<file path="src/rtl/line_cmd_dispatcher.sv">
// line_cmd_dispatcher: pops command words from the graphics FIFO, decodes LINE
// and SET_FRAME_BASE, and runs the line engine load sequence
// (color, point0, point1, trigger) one line at a time.
// Optional macro LD_STATS_EN enables the line_count / stall_cycles counters.
module line_cmd_dispatcher #(
    parameter int unsigned FB_WIDTH           = 800,
    parameter int unsigned FB_HEIGHT          = 600,
    parameter logic [31:0] DEFAULT_FRAME_BASE = 32'h1000_0000
) (
    input  logic        clk,
    input  logic        rst,
    input  logic [31:0] cmd_din,
    input  logic        cmd_valid,
    output logic        cmd_ready,
    input  logic        LE_ready,
    output logic [31:0] LE_color,
    output logic [19:0] LE_point,
    output logic        LE_color_valid,
    output logic        LE_point0_valid,
    output logic        LE_point1_valid,
    output logic        LE_trigger,
    output logic [31:0] LE_frame_base,
    output logic        busy,
    output logic        cmd_err,
    output logic [15:0] line_count,
    output logic [31:0] stall_cycles
);

    localparam logic [7:0] OP_NOP      = 8'h00;
    localparam logic [7:0] OP_LINE     = 8'h01;
    localparam logic [7:0] OP_SET_BASE = 8'h02;
    localparam logic [9:0] X_MAX       = 10'(FB_WIDTH - 1);
    localparam logic [9:0] Y_MAX       = 10'(FB_HEIGHT - 1);

    typedef enum logic [3:0] {
        S_FETCH,
        S_GET_COLOR,
        S_GET_P0,
        S_GET_P1,
        S_GET_BASE,
        S_WAIT_LE,
        S_SEND_COLOR,
        S_SEND_P0,
        S_SEND_P1,
        S_SEND_TRIG,
        S_WAIT_START,
        S_WAIT_DONE
    } state_e;

    state_e      state_q, state_d;
    logic [23:0] color_q, color_d;
    logic [19:0] p0_q, p0_d;
    logic [19:0] p1_q, p1_d;
    logic [19:0] point_q, point_d;
    logic [31:0] frame_base_q, frame_base_d;
    logic        err_q, err_d;
    logic        color_valid_q, color_valid_d;
    logic        p0_valid_q, p0_valid_d;
    logic        p1_valid_q, p1_valid_d;
    logic        trigger_q, trigger_d;
    logic        busy_q, busy_d;
    logic        cmd_ready_c;
    logic        hs_c;
    logic [19:0] point_clamped_c;

    // Clamp a point word's coordinates into the visible frame.
    function automatic logic [19:0] clamp_point(input logic [9:0] x, input logic [9:0] y);
        logic [9:0] cx;
        logic [9:0] cy;
        cx = (x > X_MAX) ? X_MAX : x;
        cy = (y > Y_MAX) ? Y_MAX : y;
        return {cx, cy};
    endfunction

    // Word-accepting states; held low while reset is asserted.
    always_comb begin
        cmd_ready_c = 1'b0;
        case (state_q)
            S_FETCH, S_GET_COLOR, S_GET_P0, S_GET_P1, S_GET_BASE: cmd_ready_c = ~rst;
            default:                                              cmd_ready_c = 1'b0;
        endcase
    end

    assign hs_c            = cmd_valid & cmd_ready_c;
    assign point_clamped_c = clamp_point(cmd_din[25:16], cmd_din[9:0]);

    // Next-state, data capture and registered-output decode.
    always_comb begin
        state_d      = state_q;
        color_d      = color_q;
        p0_d         = p0_q;
        p1_d         = p1_q;
        frame_base_d = frame_base_q;
        err_d        = err_q;

        case (state_q)
            S_FETCH: begin
                if (hs_c) begin
                    case (cmd_din[31:24])
                        OP_NOP:      state_d = S_FETCH;
                        OP_LINE:     state_d = S_GET_COLOR;
                        OP_SET_BASE: state_d = S_GET_BASE;
                        default:     err_d   = 1'b1;
                    endcase
                end
            end
            S_GET_COLOR: begin
                if (hs_c) begin
                    color_d = cmd_din[23:0];
                    state_d = S_GET_P0;
                end
            end
            S_GET_P0: begin
                if (hs_c) begin
                    p0_d    = point_clamped_c;
                    state_d = S_GET_P1;
                end
            end
            S_GET_P1: begin
                if (hs_c) begin
                    p1_d    = point_clamped_c;
                    state_d = S_WAIT_LE;
                end
            end
            S_GET_BASE: begin
                if (hs_c) begin
                    frame_base_d = cmd_din;
                    state_d      = S_FETCH;
                end
            end
            S_WAIT_LE:    if (LE_ready) state_d = S_SEND_COLOR;
            S_SEND_COLOR: state_d = S_SEND_P0;
            S_SEND_P0:    state_d = S_SEND_P1;
            S_SEND_P1:    state_d = S_SEND_TRIG;
            S_SEND_TRIG:  state_d = S_WAIT_START;
            S_WAIT_START: if (!LE_ready) state_d = S_WAIT_DONE;
            S_WAIT_DONE:  if (LE_ready) state_d = S_FETCH;
            default:      state_d = S_FETCH;
        endcase

        color_valid_d = (state_d == S_SEND_COLOR);
        p0_valid_d    = (state_d == S_SEND_P0);
        p1_valid_d    = (state_d == S_SEND_P1);
        trigger_d     = (state_d == S_SEND_TRIG);
        busy_d        = (state_d != S_FETCH);

        point_d = point_q;
        if (state_d == S_SEND_P0) begin
            point_d = p0_q;
        end else if (state_d == S_SEND_P1) begin
            point_d = p1_q;
        end
    end

    // State and datapath registers with synchronous reset.
    always_ff @(posedge clk) begin
        if (rst) begin
            state_q       <= S_FETCH;
            color_q       <= '0;
            p0_q          <= '0;
            p1_q          <= '0;
            point_q       <= '0;
            frame_base_q  <= DEFAULT_FRAME_BASE;
            err_q         <= 1'b0;
            color_valid_q <= 1'b0;
            p0_valid_q    <= 1'b0;
            p1_valid_q    <= 1'b0;
            trigger_q     <= 1'b0;
            busy_q        <= 1'b0;
        end else begin
            state_q       <= state_d;
            color_q       <= color_d;
            p0_q          <= p0_d;
            p1_q          <= p1_d;
            point_q       <= point_d;
            frame_base_q  <= frame_base_d;
            err_q         <= err_d;
            color_valid_q <= color_valid_d;
            p0_valid_q    <= p0_valid_d;
            p1_valid_q    <= p1_valid_d;
            trigger_q     <= trigger_d;
            busy_q        <= busy_d;
        end
    end

    assign cmd_ready       = cmd_ready_c;
    assign LE_color        = {8'h00, color_q};
    assign LE_point        = point_q;
    assign LE_color_valid  = color_valid_q;
    assign LE_point0_valid = p0_valid_q;
    assign LE_point1_valid = p1_valid_q;
    assign LE_trigger      = trigger_q;
    assign LE_frame_base   = frame_base_q;
    assign busy            = busy_q;
    assign cmd_err         = err_q;

`ifdef LD_STATS_EN
    logic [15:0] line_count_q, line_count_d;
    logic [31:0] stall_q, stall_d;
    logic        line_done_c;
    logic        stall_inc_c;

    // Completed-line and engine/FIFO stall accounting.
    always_comb begin
        line_done_c = (state_q == S_WAIT_DONE) && LE_ready;
        case (state_q)
            S_WAIT_LE, S_WAIT_START, S_WAIT_DONE:              stall_inc_c = 1'b1;
            S_GET_COLOR, S_GET_P0, S_GET_P1, S_GET_BASE:       stall_inc_c = ~cmd_valid;
            default:                                           stall_inc_c = 1'b0;
        endcase
        line_count_d = line_count_q + 16'(line_done_c);
        stall_d      = (stall_inc_c && (stall_q != 32'hFFFF_FFFF)) ? stall_q + 32'd1 : stall_q;
    end

    // Counter registers; line_count wraps, stall saturates.
    always_ff @(posedge clk) begin
        if (rst) begin
            line_count_q <= '0;
            stall_q      <= '0;
        end else begin
            line_count_q <= line_count_d;
            stall_q      <= stall_d;
        end
    end

    assign line_count   = line_count_q;
    assign stall_cycles = stall_q;
`else
    assign line_count   = 16'd0;
    assign stall_cycles = 32'd0;
`endif

endmodule

</file>
<file path="config.mk">
export PLATFORM = asap7
export DESIGN_NAME = line_cmd_dispatcher
export DESIGN_NICKNAME = d
export VERILOG_FILES = /design/src/rtl/line_cmd_dispatcher.sv
export SDC_FILE = /design/constraint.sdc
export NUM_CORES = 1
export LEC_CHECK = 0
export BUFFER_PORTS_ARGS = -buffer_cell BUFx2_ASAP7_75t_R
export CAP_MARGIN = 25
export CORE_ASPECT_RATIO = 2
export CORE_MARGIN = 2.5
export CORE_UTILIZATION = 40
export CORNER = TC
export CTS_CLUSTER_DIAMETER = 50
export DETAILED_ROUTE_END_ITERATION = 16
export PLACE_DENSITY_LB_ADDON = 0.25
export SLEW_MARGIN = 20
export SYNTH_ARGS = -nofsm -noshare
export SYNTH_HDL_FRONTEND = slang
export SYNTH_SLANG_ARGS = --single-unit
</file>
<file path="constraint.sdc">
# times in ps, capacitances in fF
create_clock -name clk -period 340 [get_ports clk]
set_input_delay 51 -clock clk [delete_from_list [all_inputs] [get_ports clk]]
set_output_delay 51 -clock clk [all_outputs]
set_load 0.5 [all_outputs]
</file>
==> key figures, run 1 <==
Floorplanning
  – DIE WIDTH: roughly 15 µm
  – Core area: between 200 and 250 µm²
  – Total I/O pin count: about 180
  – Die area: about 400 µm²
  – Die height: roughly 25 µm
  – Initial Utilization: 0.406
  – Rows: 75

Synthesis
  – Post-synthesis sequential area ratio: 0.438
  – Syn avg cell area: ~0.13 µm²
  – Post-synth cell types: 32
  – Mapped Cells: between 600 and 700
  – Synth top area share: 0.438
  – Synth Register Bits: 126
  – Post-Syn Area: around 84 µm²
  – Top FF cell, synth: DFFHQNx1
  – Yosys top cell by area: DFFHQNx1
  – Synth async-reset ratio: 0
  – Yosys warning count: 1
  – Synth area leaders: DFFHQNx1 44%, OA211x2 16%, BUFx2 7.7%, NAND2x1 6.9%, INVx1 4.9%

Final layout
  – Layout cell share with drive strength beyond 1: 0.445
  – Area growth syn-to-layout: 19.2%
  – Total Nets Final: about 820
  – Most common cell after layout, fill and taps aside: BUFx2
  – Leading cell types in the layout, fill and taps excluded: 145 x BUFx2, 126 x DFFHQNx1, 112 x OA211x2
  – Final core occ: 0.484
  – ANT cells: 0
  – Post-route cell area: between 100 and 150 µm²

Global routing
  – Largest net degree at the start of global routing: 93
  – Overflow after GRT: 0
  – First-pass GRT wire length: ~3.1 mm
  – Number of global-route vias before repair: between 5000 and 6000
  – Tot GR Track Use: 0.0638

Drt
  – Vias/cell: around 6.2
  – Average wire per standard cell: between 2 and 2.5 µm
  – Vias: about 5800
  – Routed WL: ~2.1 mm
  – TritonRoute pass-1 iters: 4
  – Post-DRT Antenna Nets: 0
  – DRC: 0
  – Violation count after the first detailed-route iteration: slightly below 200

Worst setup path
  – Flop-to-flop setup slack: between 30 and 40 ps
  – CP delay by family, top: flip-flops
  – CP Buf/Inv Count: 2
  – Crit path max fanout: 14
  – Setup crit end kind: output pin
  – Crit-path slowest cell: DFFHQNx1
  – Critical Path AT: ~270 ps
  – CP Launch Type: register
  – WS Path Type: register to output pin
  – Max stage delay on crit path: ~62 ps
  – Crit path cell chain: BUFx3 -> AND2x2 -> OA211x2 -> BUFx2
  – Worst endpoint required time: 289 ps

Timing
  – Final Critical Period: 318 ps
  – Fmax: approximately 3.1 GHz
  – Setup TNS: 0 ps
  – Layout Skew: approximately 5.8 ps
  – Slew Limit Headroom: 0.421
  – Final hold violations: 0
  – Max-slew violations: 0
  – RSZ-0062 raised after global routing: false
  – Slew @ Worst Pin: approximately 190 ps
  – Fin crit share: 0.936
  – Endpoints failing setup: 0

CTS
  – Clk slew on worst S/H paths: about 14 ps
  – TritonCTS Buffers: 17
  – Root buf cell: BUFx4
  – Sink Count: between 100 and 150
  – TritonCTS clock tree: done
  – Clock Latency Late Sink: 85 ps
  – H-tree depth: 4
  – Setup bufs post-CTS: 0
  – Max Root-Sink Buffers: 2

Placed design
  – HPWL Detailed: around 1.6 mm
  – GPL Wtd Cong: between 0.5 and 0.6
  – Area after DPL: 92.5 µm²
  – PortBufs: between 100 and 150

Min path
  – HP Class: input pin to register

Job
  – Max Cap Viol: 0

Power and ir drop
  – P per Cell Area: 9890 nW/µm²
  – Max VDD drop: 4390 µV
  – Total power: ~990 µW
  – Leak pwr: 98.6 nW

Status
  – Status: complete, no violations
==> sequential cells by signal (all words and copies together) (netlist names) <==
signal and cells:
LE_color_valid 1, LE_frame_base 32, LE_point 20, LE_point0_valid 1, LE_point1_valid 1, LE_trigger 1
busy 1, cmd_err 1, color_q 24, p0_q 20, p1_q 20, state_q 4
==> worst paths after layout <==
path                from               end  cells after the start
max           state_q[0]         cmd_ready                      4
min reg2reg  LE_point[2]       LE_point[2]                      1
min           cmd_din[8]  LE_frame_base[8]                      2
max reg2reg   state_q[1]           p1_q[6]                      5
==> timing repair <==
action / 4_1_cts / 5_1_grt
hold buffers: 17 / 10
resized for setup: 0 / 0
endpoints found under the hold margin: 24 / 17
==> per-stage QoR <==
stage	std cells	setup WS (ps)	hold WS, ps
6_report	939	21.6	6.59
3_3_place_gp	884	51.7	58.3
5_1_grt	939	8.49	0.217
2_1_floorplan	705	89.5	53.8
4_1_cts	929	17.5	0.352
3_5_place_dp	884	45.2	58.0
==> kinds of logic (layout without fill, tap and decap cells) <==
logic type | Yosys count | in the layout | share of synthesized area
AO/OA/AOI/OAI | 185 | 185 | 0.266
AND/OR/NAND/NOR | 137 | 137 | 0.148
other | 1 | 56 | 0.000521
flip-flops | 126 | 126 | 0.438
buffers and inverters | 201 | 285 | 0.149
==> worst reg2reg max path: stages (launching register included) <==
cell	delay [ps]
DFFHQNx1	82
INVx2	36
AND4x2	50
NAND2x2	50
BUFx3	51
AOI221x1	18
==> Yosys cell counts, types with 4 or more instances <==
cell type / count
DFFHQNx1: 126
OA211x2: 112
INVx1: 95
BUFx2: 89
NAND2x1: 66
AO21x1: 36
OR2x2: 28
AOI211x1: 21
AND2x2: 13
AND3x1: 9
BUFx6f: 7
BUFx3: 6
AOI221x1: 5
OR3x1: 5
OA21x2: 4
==> final cells by class <==
class                   count  area [µm²]
clock inverters             1      0.0729
inverters                  98        4.33
multi-input cells         322        34.7
well taps                 150        4.37
tie cells                  56        2.45
clock buffers              27        5.53
fillers                  1101         107
repair buffers            159        11.9
flip-flops and latches    126        36.7
==> metal layers <==
metal	track usage	wire, µm	vias up
M7	0	0	-
M6	0	0	0
M5	0.0232	87	0
M4	0.0553	324	81
M3	0.117	904	366
M2	0.121	733	3052
M1	-	-	2334
==> report_power, final <==
| group | leakage (nW) | switching, mW | internal (mW) |
|---|---|---|---|
| clock network | 8.31 | 0.171 | 0.335 |
| logic | 62.7 | 0.0248 | 0.0156 |
| registers | 27.5 | 0.000115 | 0.442 |
| total | 98.6 | 0.196 | 0.793 |
No activity file was read; power rests on OpenSTA's default activity.
==> run 2: changes to the inputs <==
--- a/config.mk
+++ b/config.mk
@@ -8,7 +8,6 @@
 export BUFFER_PORTS_ARGS = -buffer_cell BUFx2_ASAP7_75t_R
 export CAP_MARGIN = 25
 export CORE_ASPECT_RATIO = 2
-export CORE_MARGIN = 2.5
 export CORE_UTILIZATION = 40
 export CORNER = TC
 export CTS_CLUSTER_DIAMETER = 50
==> key figures, run 2 (synthesized netlist as in run 1, its figures left out) <==
Timing
  – Fin crit share: 0.908 (was 0.936)
  – Endpoints failing setup: 0 (unchanged)
  – Max-slew violations: 0 (unchanged)
  – Setup TNS: 0 ps (unchanged)
  – Final worst slack: 31.4 ps (was 21.6 ps)
  – Final hold violations: 0 (unchanged)
  – RSZ-0062 raised after global routing: false (unchanged)
  – Slew Limit Headroom: 0.420 (was 0.421)
  – Slew @ Worst Pin: 186 ps (was 185 ps)
  – Layout Skew: 4.79 ps (was 5.79 ps)
  – Final Critical Period: 309 ps (was 318 ps)
  – Fmax: 3.24 GHz (was 3.14 GHz)
  – Worst hold margin: 4.17 ps (was 6.59 ps)

CTS
  – Clk slew on worst S/H paths: 14 ps (about the same)
  – Sink Count: 126 (unchanged)
  – CTS Hold Buffers Added: 14 (was 17)
  – TritonCTS Buffers: 17 (unchanged)
  – CTS resizes: 0 (unchanged)
  – TritonCTS clock tree: done (unchanged)
  – H-tree depth: 4 (unchanged)
  – Clock Latency Late Sink: 82 ps (was 85 ps)
  – Root buf cell: BUFx4 (unchanged)
  – Setup bufs post-CTS: 0 (unchanged)
  – Max Root-Sink Buffers: 2 (unchanged)

Min path
  – Hold path start: cmd_din[4] (was cmd_din[8])
  – Hold-critical path endpoint: p1_q[4] (was LE_frame_base[8])
  – HP Class: input pin to register (unchanged)
  – Hold Path Cell Cnt: 3 (was 2)

Global routing
  – Overflow after GRT: 0 (unchanged)
  – Number of global-route vias before repair: 5869 (was 5591)
  – Largest net degree at the start of global routing: 85 (was 93)
  – Tot GR Track Use: 0.0831 (was 0.0638)
  – First-pass GRT wire length: 2.96 mm (was 3.11 mm)

Final layout
  – Layout cell share with drive strength beyond 1: 0.444 (was 0.445)
  – Post-route cell area: 99.4 µm² (was 100 µm²)
  – Leading cell types in the layout, fill and taps excluded: 140 x BUFx2, 126 x DFFHQNx1, 112 x OA211x2 (was 145 x BUFx2, 126 x DFFHQNx1, 112 x OA211x2)
  – Most common cell after layout, fill and taps aside: BUFx2 (unchanged)
  – ANT cells: 0 (unchanged)
  – Final core occ: 0.481 (was 0.484)
  – Area growth syn-to-layout: 18.4% (was 19.2%)
  – Fin cells: 938 (was 939)
  – Largest register FFs: 32 (unchanged)
  – Total Nets Final: 811 (was 816)
  – Fill count: 1054 (was 1101)

Job
  – Max Cap Viol: 0 (unchanged)

Drt
  – M4 routed WL: 194 µm (was 324 µm)
  – Routed WL: 1.85 mm (was 2.05 mm)
  – Vias: 5922 (was 5833)
  – DR top layer: M5 (unchanged)
  – Average wire per standard cell: 1.97 µm (was 2.18 µm)
  – M2 Wirelength: 640 µm (was 733 µm)
  – DRC: 0 (unchanged)
  – TritonRoute pass-1 iters: 3 (was 4)
  – Vias/cell: 6.31 (was 6.21)
  – Violation count after the first detailed-route iteration: 139 (was 193)
  – Post-DRT Antenna Nets: 0 (unchanged)
  – M3 Wirelength: 949 µm (was 904 µm)

Worst setup path
  – Critical Path AT: 258 ps (was 267 ps)
  – CP delay by family, top: flip-flops (unchanged)
  – Crit path max fanout: 8 (was 14)
  – Worst endpoint required time: 289 ps (about the same)
  – Launching point of the worst reg2reg path: state_q[1] (unchanged)
  – Setup crit end kind: output pin (unchanged)
  – CP Launch Type: register (unchanged)
  – Reg2Reg Capture Point: color_q[4] (was p1_q[6])
  – Crit-path slowest cell: DFFHQNx1 (unchanged)
  – Crit path cell chain: BUFx3 -> AND2x2 -> OA211x2 -> BUFx2 (unchanged)
  – Cell count of the worst reg-to-reg path: 5 (unchanged)
  – Flop-to-flop setup slack: 40 ps (was 33 ps)
  – WS Path Type: register to output pin (unchanged)
  – Max stage delay on crit path: 62 ps (about the same)
  – CP Buf/Inv Count: 2 (unchanged)

Placed design
  – PortBufs: 118 (unchanged)
  – Area after DPL: 92.8 µm² (was 92.5 µm²)
  – Inst Count DP: 887 (was 884)
  – Dpl ws: 49.8 ps (was 45.2 ps)
  – GPL Wtd Cong: 0.564 (was 0.559)
  – HPWL Detailed: 1.37 mm (was 1.58 mm)

Power and ir drop
  – Total power: 949 µW (was 989 µW)
  – Leak pwr: 97.9 nW (was 98.6 nW)
  – P per Cell Area: 9540 nW/µm² (was 9890 nW/µm²)
  – Max VDD drop: 3590 µV (was 4390 µV)

Floorplanning
  – Core area: 207 µm² (unchanged)
  – Die height: 22.5 µm (was 25.5 µm)
  – Initial Utilization: 0.406 (unchanged)
  – DIE WIDTH: 12.2 µm (was 15.2 µm)
  – Die area: 275 µm² (was 389 µm²)
  – Rows: 75 (unchanged)
  – Total I/O pin count: 175 (unchanged)

Status
  – Status: complete, no violations (unchanged)
-- run 2: cell types whose count changed in the layout (fill, tap and decap cells not counted) --
cell / previous run / this run
BUFx2: 145 / 140
INVx3: 1 / 5
BUFx6f: 1 / 2
BUFx24: 2 / 1
BUFx3: 13 / 15
BUFx10: 20 / 18
BUFx4f: 4 / 2
INVx5: 0 / 2
-- run 2: layout make-up --
class / count / area (µm²) / share of cell area
Tap cell: 150 / 4.37 / 0.0440
Inverter: 98 / 4.33 / 0.0436
Timing Repair Buffer: 154 / 11.6 / 0.117
Multi-Input combinational cell: 322 / 34.7 / 0.349
Clock buffer: 25 / 4.67 / 0.0469
Clock inverter: 7 / 0.569 / 0.00572
Sequential cell: 126 / 36.7 / 0.370
Tie cell: 56 / 2.45 / 0.0246
-- run 2: report_power, final --
part | internal (mW) | switching (mW) | leakage, nW
Combinational | 0.0147 | 0.0242 | 62.9
Clock | 0.287 | 0.181 | 7.48
Sequential | 0.442 | 0.000114 | 27.5
Total | 0.743 | 0.205 | 97.9
-- run 2: worst max-delay path by stage --
stage / start / endpoint / slack (ps) / depth (start not counted)
detailed placement: state_q[3] / p0_q[8] / 50 / 5
CTS: state_q[0] / cmd_ready / 29 / 4
floorplan: state_q[2] / p0_q[14] / 89 / 6
global route: state_q[1] / cmd_ready / 23 / 3
global placement: state_q[1] / color_q[3] / 55 / 5
finish: state_q[0] / cmd_ready / 31 / 4
-- run 2: worst reg2reg max path, stage by stage (launching register included) --
cell and delay [ps]:
DFFHQNx1 84, INVx2 34, OR5x1 57, BUFx6f 31
NAND2x1 50, OA211x2 30
-- run 2: metal layers --
metal,vias to the layer above,global-route usage
M6,0,0
M4,75,0.0391
M2,3126,0.161
M1,2328,-
M3,393,0.176
M7,-,0
M5,0,0.0281
==> run 3: changes to the inputs <==
--- a/config.mk
+++ b/config.mk
@@ -5,13 +5,13 @@
 export SDC_FILE = /design/constraint.sdc
 export NUM_CORES = 1
 export LEC_CHECK = 0
-export BUFFER_PORTS_ARGS = -buffer_cell BUFx2_ASAP7_75t_R
 export CAP_MARGIN = 25
 export CORE_ASPECT_RATIO = 2
 export CORE_UTILIZATION = 40
 export CORNER = TC
 export CTS_CLUSTER_DIAMETER = 50
 export DETAILED_ROUTE_END_ITERATION = 16
+export DONT_BUFFER_PORTS = 1
 export PLACE_DENSITY_LB_ADDON = 0.25
 export SLEW_MARGIN = 20
 export SYNTH_ARGS = -nofsm -noshare
==> key figures, run 3 (synthesized netlist as in run 1, its figures left out) <==
Status
  – Status: complete, no violations (unchanged)

Drt
  – TritonRoute pass-1 iters: 4 (was 3)
  – Vias/cell: 6.58 (was 6.31)
  – Average wire per standard cell: 2.20 µm (was 1.97 µm)
  – M3 Wirelength: 977 µm (was 949 µm)
  – DRC: 0 (unchanged)
  – M4 routed WL: 226 µm (was 194 µm)
  – M2 Wirelength: 633 µm (was 640 µm)
  – Post-DRT Antenna Nets: 0 (unchanged)
  – Routed WL: 1.93 mm (was 1.85 mm)
  – Violation count after the first detailed-route iteration: 148 (was 139)
  – Vias: 5790 (was 5922)

Timing
  – Slew Limit Headroom: 0.491 (was 0.420)
  – RSZ-0062 raised after global routing: false (unchanged)
  – Fin crit share: 0.952 (was 0.908)
  – Final hold violations: 0 (unchanged)
  – Slew @ Worst Pin: 163 ps (was 186 ps)
  – Max-slew violations: 0 (unchanged)
  – Worst hold margin: 5.25 ps (was 4.17 ps)
  – Layout Skew: 5.27 ps (was 4.79 ps)
  – Endpoints failing setup: 0 (unchanged)
  – Fmax: 3.09 GHz (was 3.24 GHz)
  – Final Critical Period: 324 ps (was 309 ps)
  – Setup TNS: 0 ps (unchanged)
  – Final worst slack: 16.2 ps (was 31.4 ps)

CTS
  – Clk slew on worst S/H paths: 15 ps (was 14 ps)
  – CTS Hold Buffers Added: 74 (was 14)
  – Setup bufs post-CTS: 0 (unchanged)
  – Max Root-Sink Buffers: 2 (unchanged)
  – Root buf cell: BUFx4 (unchanged)
  – TritonCTS clock tree: done (unchanged)
  – CTS resizes: 0 (unchanged)
  – TritonCTS Buffers: 17 (unchanged)
  – Clock Latency Late Sink: 84 ps (was 82 ps)
  – H-tree depth: 4 (unchanged)
  – Sink Count: 126 (unchanged)

Final layout
  – Fill count: 1048 (was 1054)
  – Fin cells: 880 (was 938)
  – Total Nets Final: 753 (was 811)
  – Area growth syn-to-layout: 14.0% (was 18.4%)
  – Largest register FFs: 32 (unchanged)
  – ANT cells: 0 (unchanged)
  – Layout cell share with drive strength beyond 1: 0.400 (was 0.444)
  – Most common cell after layout, fill and taps aside: DFFHQNx1 (was BUFx2)
  – Leading cell types in the layout, fill and taps excluded: 126 x DFFHQNx1, 112 x OA211x2, 95 x INVx1 (was 140 x BUFx2, 126 x DFFHQNx1, 112 x OA211x2)

Global routing
  – Largest net degree at the start of global routing: 74 (was 85)
  – First-pass GRT wire length: 2.92 mm (was 2.96 mm)
  – Number of global-route vias before repair: 5590 (was 5869)
  – Tot GR Track Use: 0.0853 (was 0.0831)
  – Overflow after GRT: 0 (unchanged)

Worst setup path
  – Max stage delay on crit path: 84 ps (was 62 ps)
  – CP Launch Type: register (unchanged)
  – CP delay by family, top: buffers and inverters (was flip-flops)
  – Crit-path slowest cell: DFFHQNx1 (unchanged)
  – WS Path Type: register to register (was register to output pin)
  – CP Buf/Inv Count: 3 (was 2)
  – Crit path max fanout: 48 (was 8)
  – Crit path cell chain: INVx1 -> OR5x1 -> BUFx6f -> NAND2x1 -> OA211x2 -> BUFx2 (was BUFx3 -> AND2x2 -> OA211x2 -> BUFx2)
  – Worst endpoint required time: 410 ps (was 289 ps)
  – Setup crit end kind: register (was output pin)
  – Critical Path AT: 394 ps (was 258 ps)

Floorplanning
  – Total I/O pin count: 175 (unchanged)
  – DIE WIDTH: 12.2 µm (unchanged)
  – Die height: 22.5 µm (unchanged)
  – Core area: 207 µm² (unchanged)
  – Initial Utilization: 0.406 (unchanged)
  – Die area: 275 µm² (unchanged)
  – Rows: 75 (unchanged)

Placed design
  – PortBufs: 0 (was 118)
  – GPL Wtd Cong: 0.568 (was 0.564)
  – Dpl ws: 54.5 ps (was 49.8 ps)
  – Inst Count DP: 767 (was 887)
  – HPWL Detailed: 1.34 mm (was 1.37 mm)

Min path
  – HP Class: input pin to register (unchanged)

Power and ir drop
  – P per Cell Area: 10300 nW/µm² (was 9540 nW/µm²)
  – Max VDD drop: 3840 µV (was 3590 µV)
  – Leak pwr: 91.1 nW (was 97.9 nW)

Job
  – Max Cap Viol: 0 (unchanged)
[run 3: final timing paths]
kind / start / slack [ps] / cells past startpoint / end
worst min-delay path: cmd_din[1] / 5 / 2 / p0_q[1]
worst max register to register: state_q[3] / 16 / 6 / color_q[5]
worst min register to register: LE_point[6] / 58 / 1 / LE_point[6]
worst max-delay path: state_q[3] / 16 / 6 / color_q[5]
[run 3: where the power goes]
part	switching (mW)	leakage (nW)	internal (mW)	total, mW
Sequential	0.000137	27.5	0.442	0.442
Clock	0.182	8.30	0.325	0.507
Combinational	0.0222	55.2	0.0150	0.0373
[run 3: per-layer routing]
metal  up-vias  GRT usage
M7           -          0
M6           0          0
M5           3     0.0363
M4          90     0.0458
M3         429      0.178
M2        3056      0.156
M1        2212          -
[run 3: per-stage QoR]
stage	util	area, µm²	power, mW
final	0.463	95.7	0.986
after global routing	0.463	95.7	1.01
after CTS	0.461	95.2	0.989
after detailed placement	0.407	84.1	0.474
after global placement	0.407	84.1	0.474
after floorplan	-	86.4	0.486
[run 3: layout make-up]
cell class                 instances  area, µm²  share of cell area
clock buffer                      28       5.35              0.0559
inverter                          98       4.33              0.0452
timing repair buffer              96       7.45              0.0778
tie                               56       2.45              0.0256
tap                              150       4.37              0.0457
sequential                       126       36.7               0.384
clock inverter                     4      0.350             0.00366
multi-input combinational        322       34.7               0.362
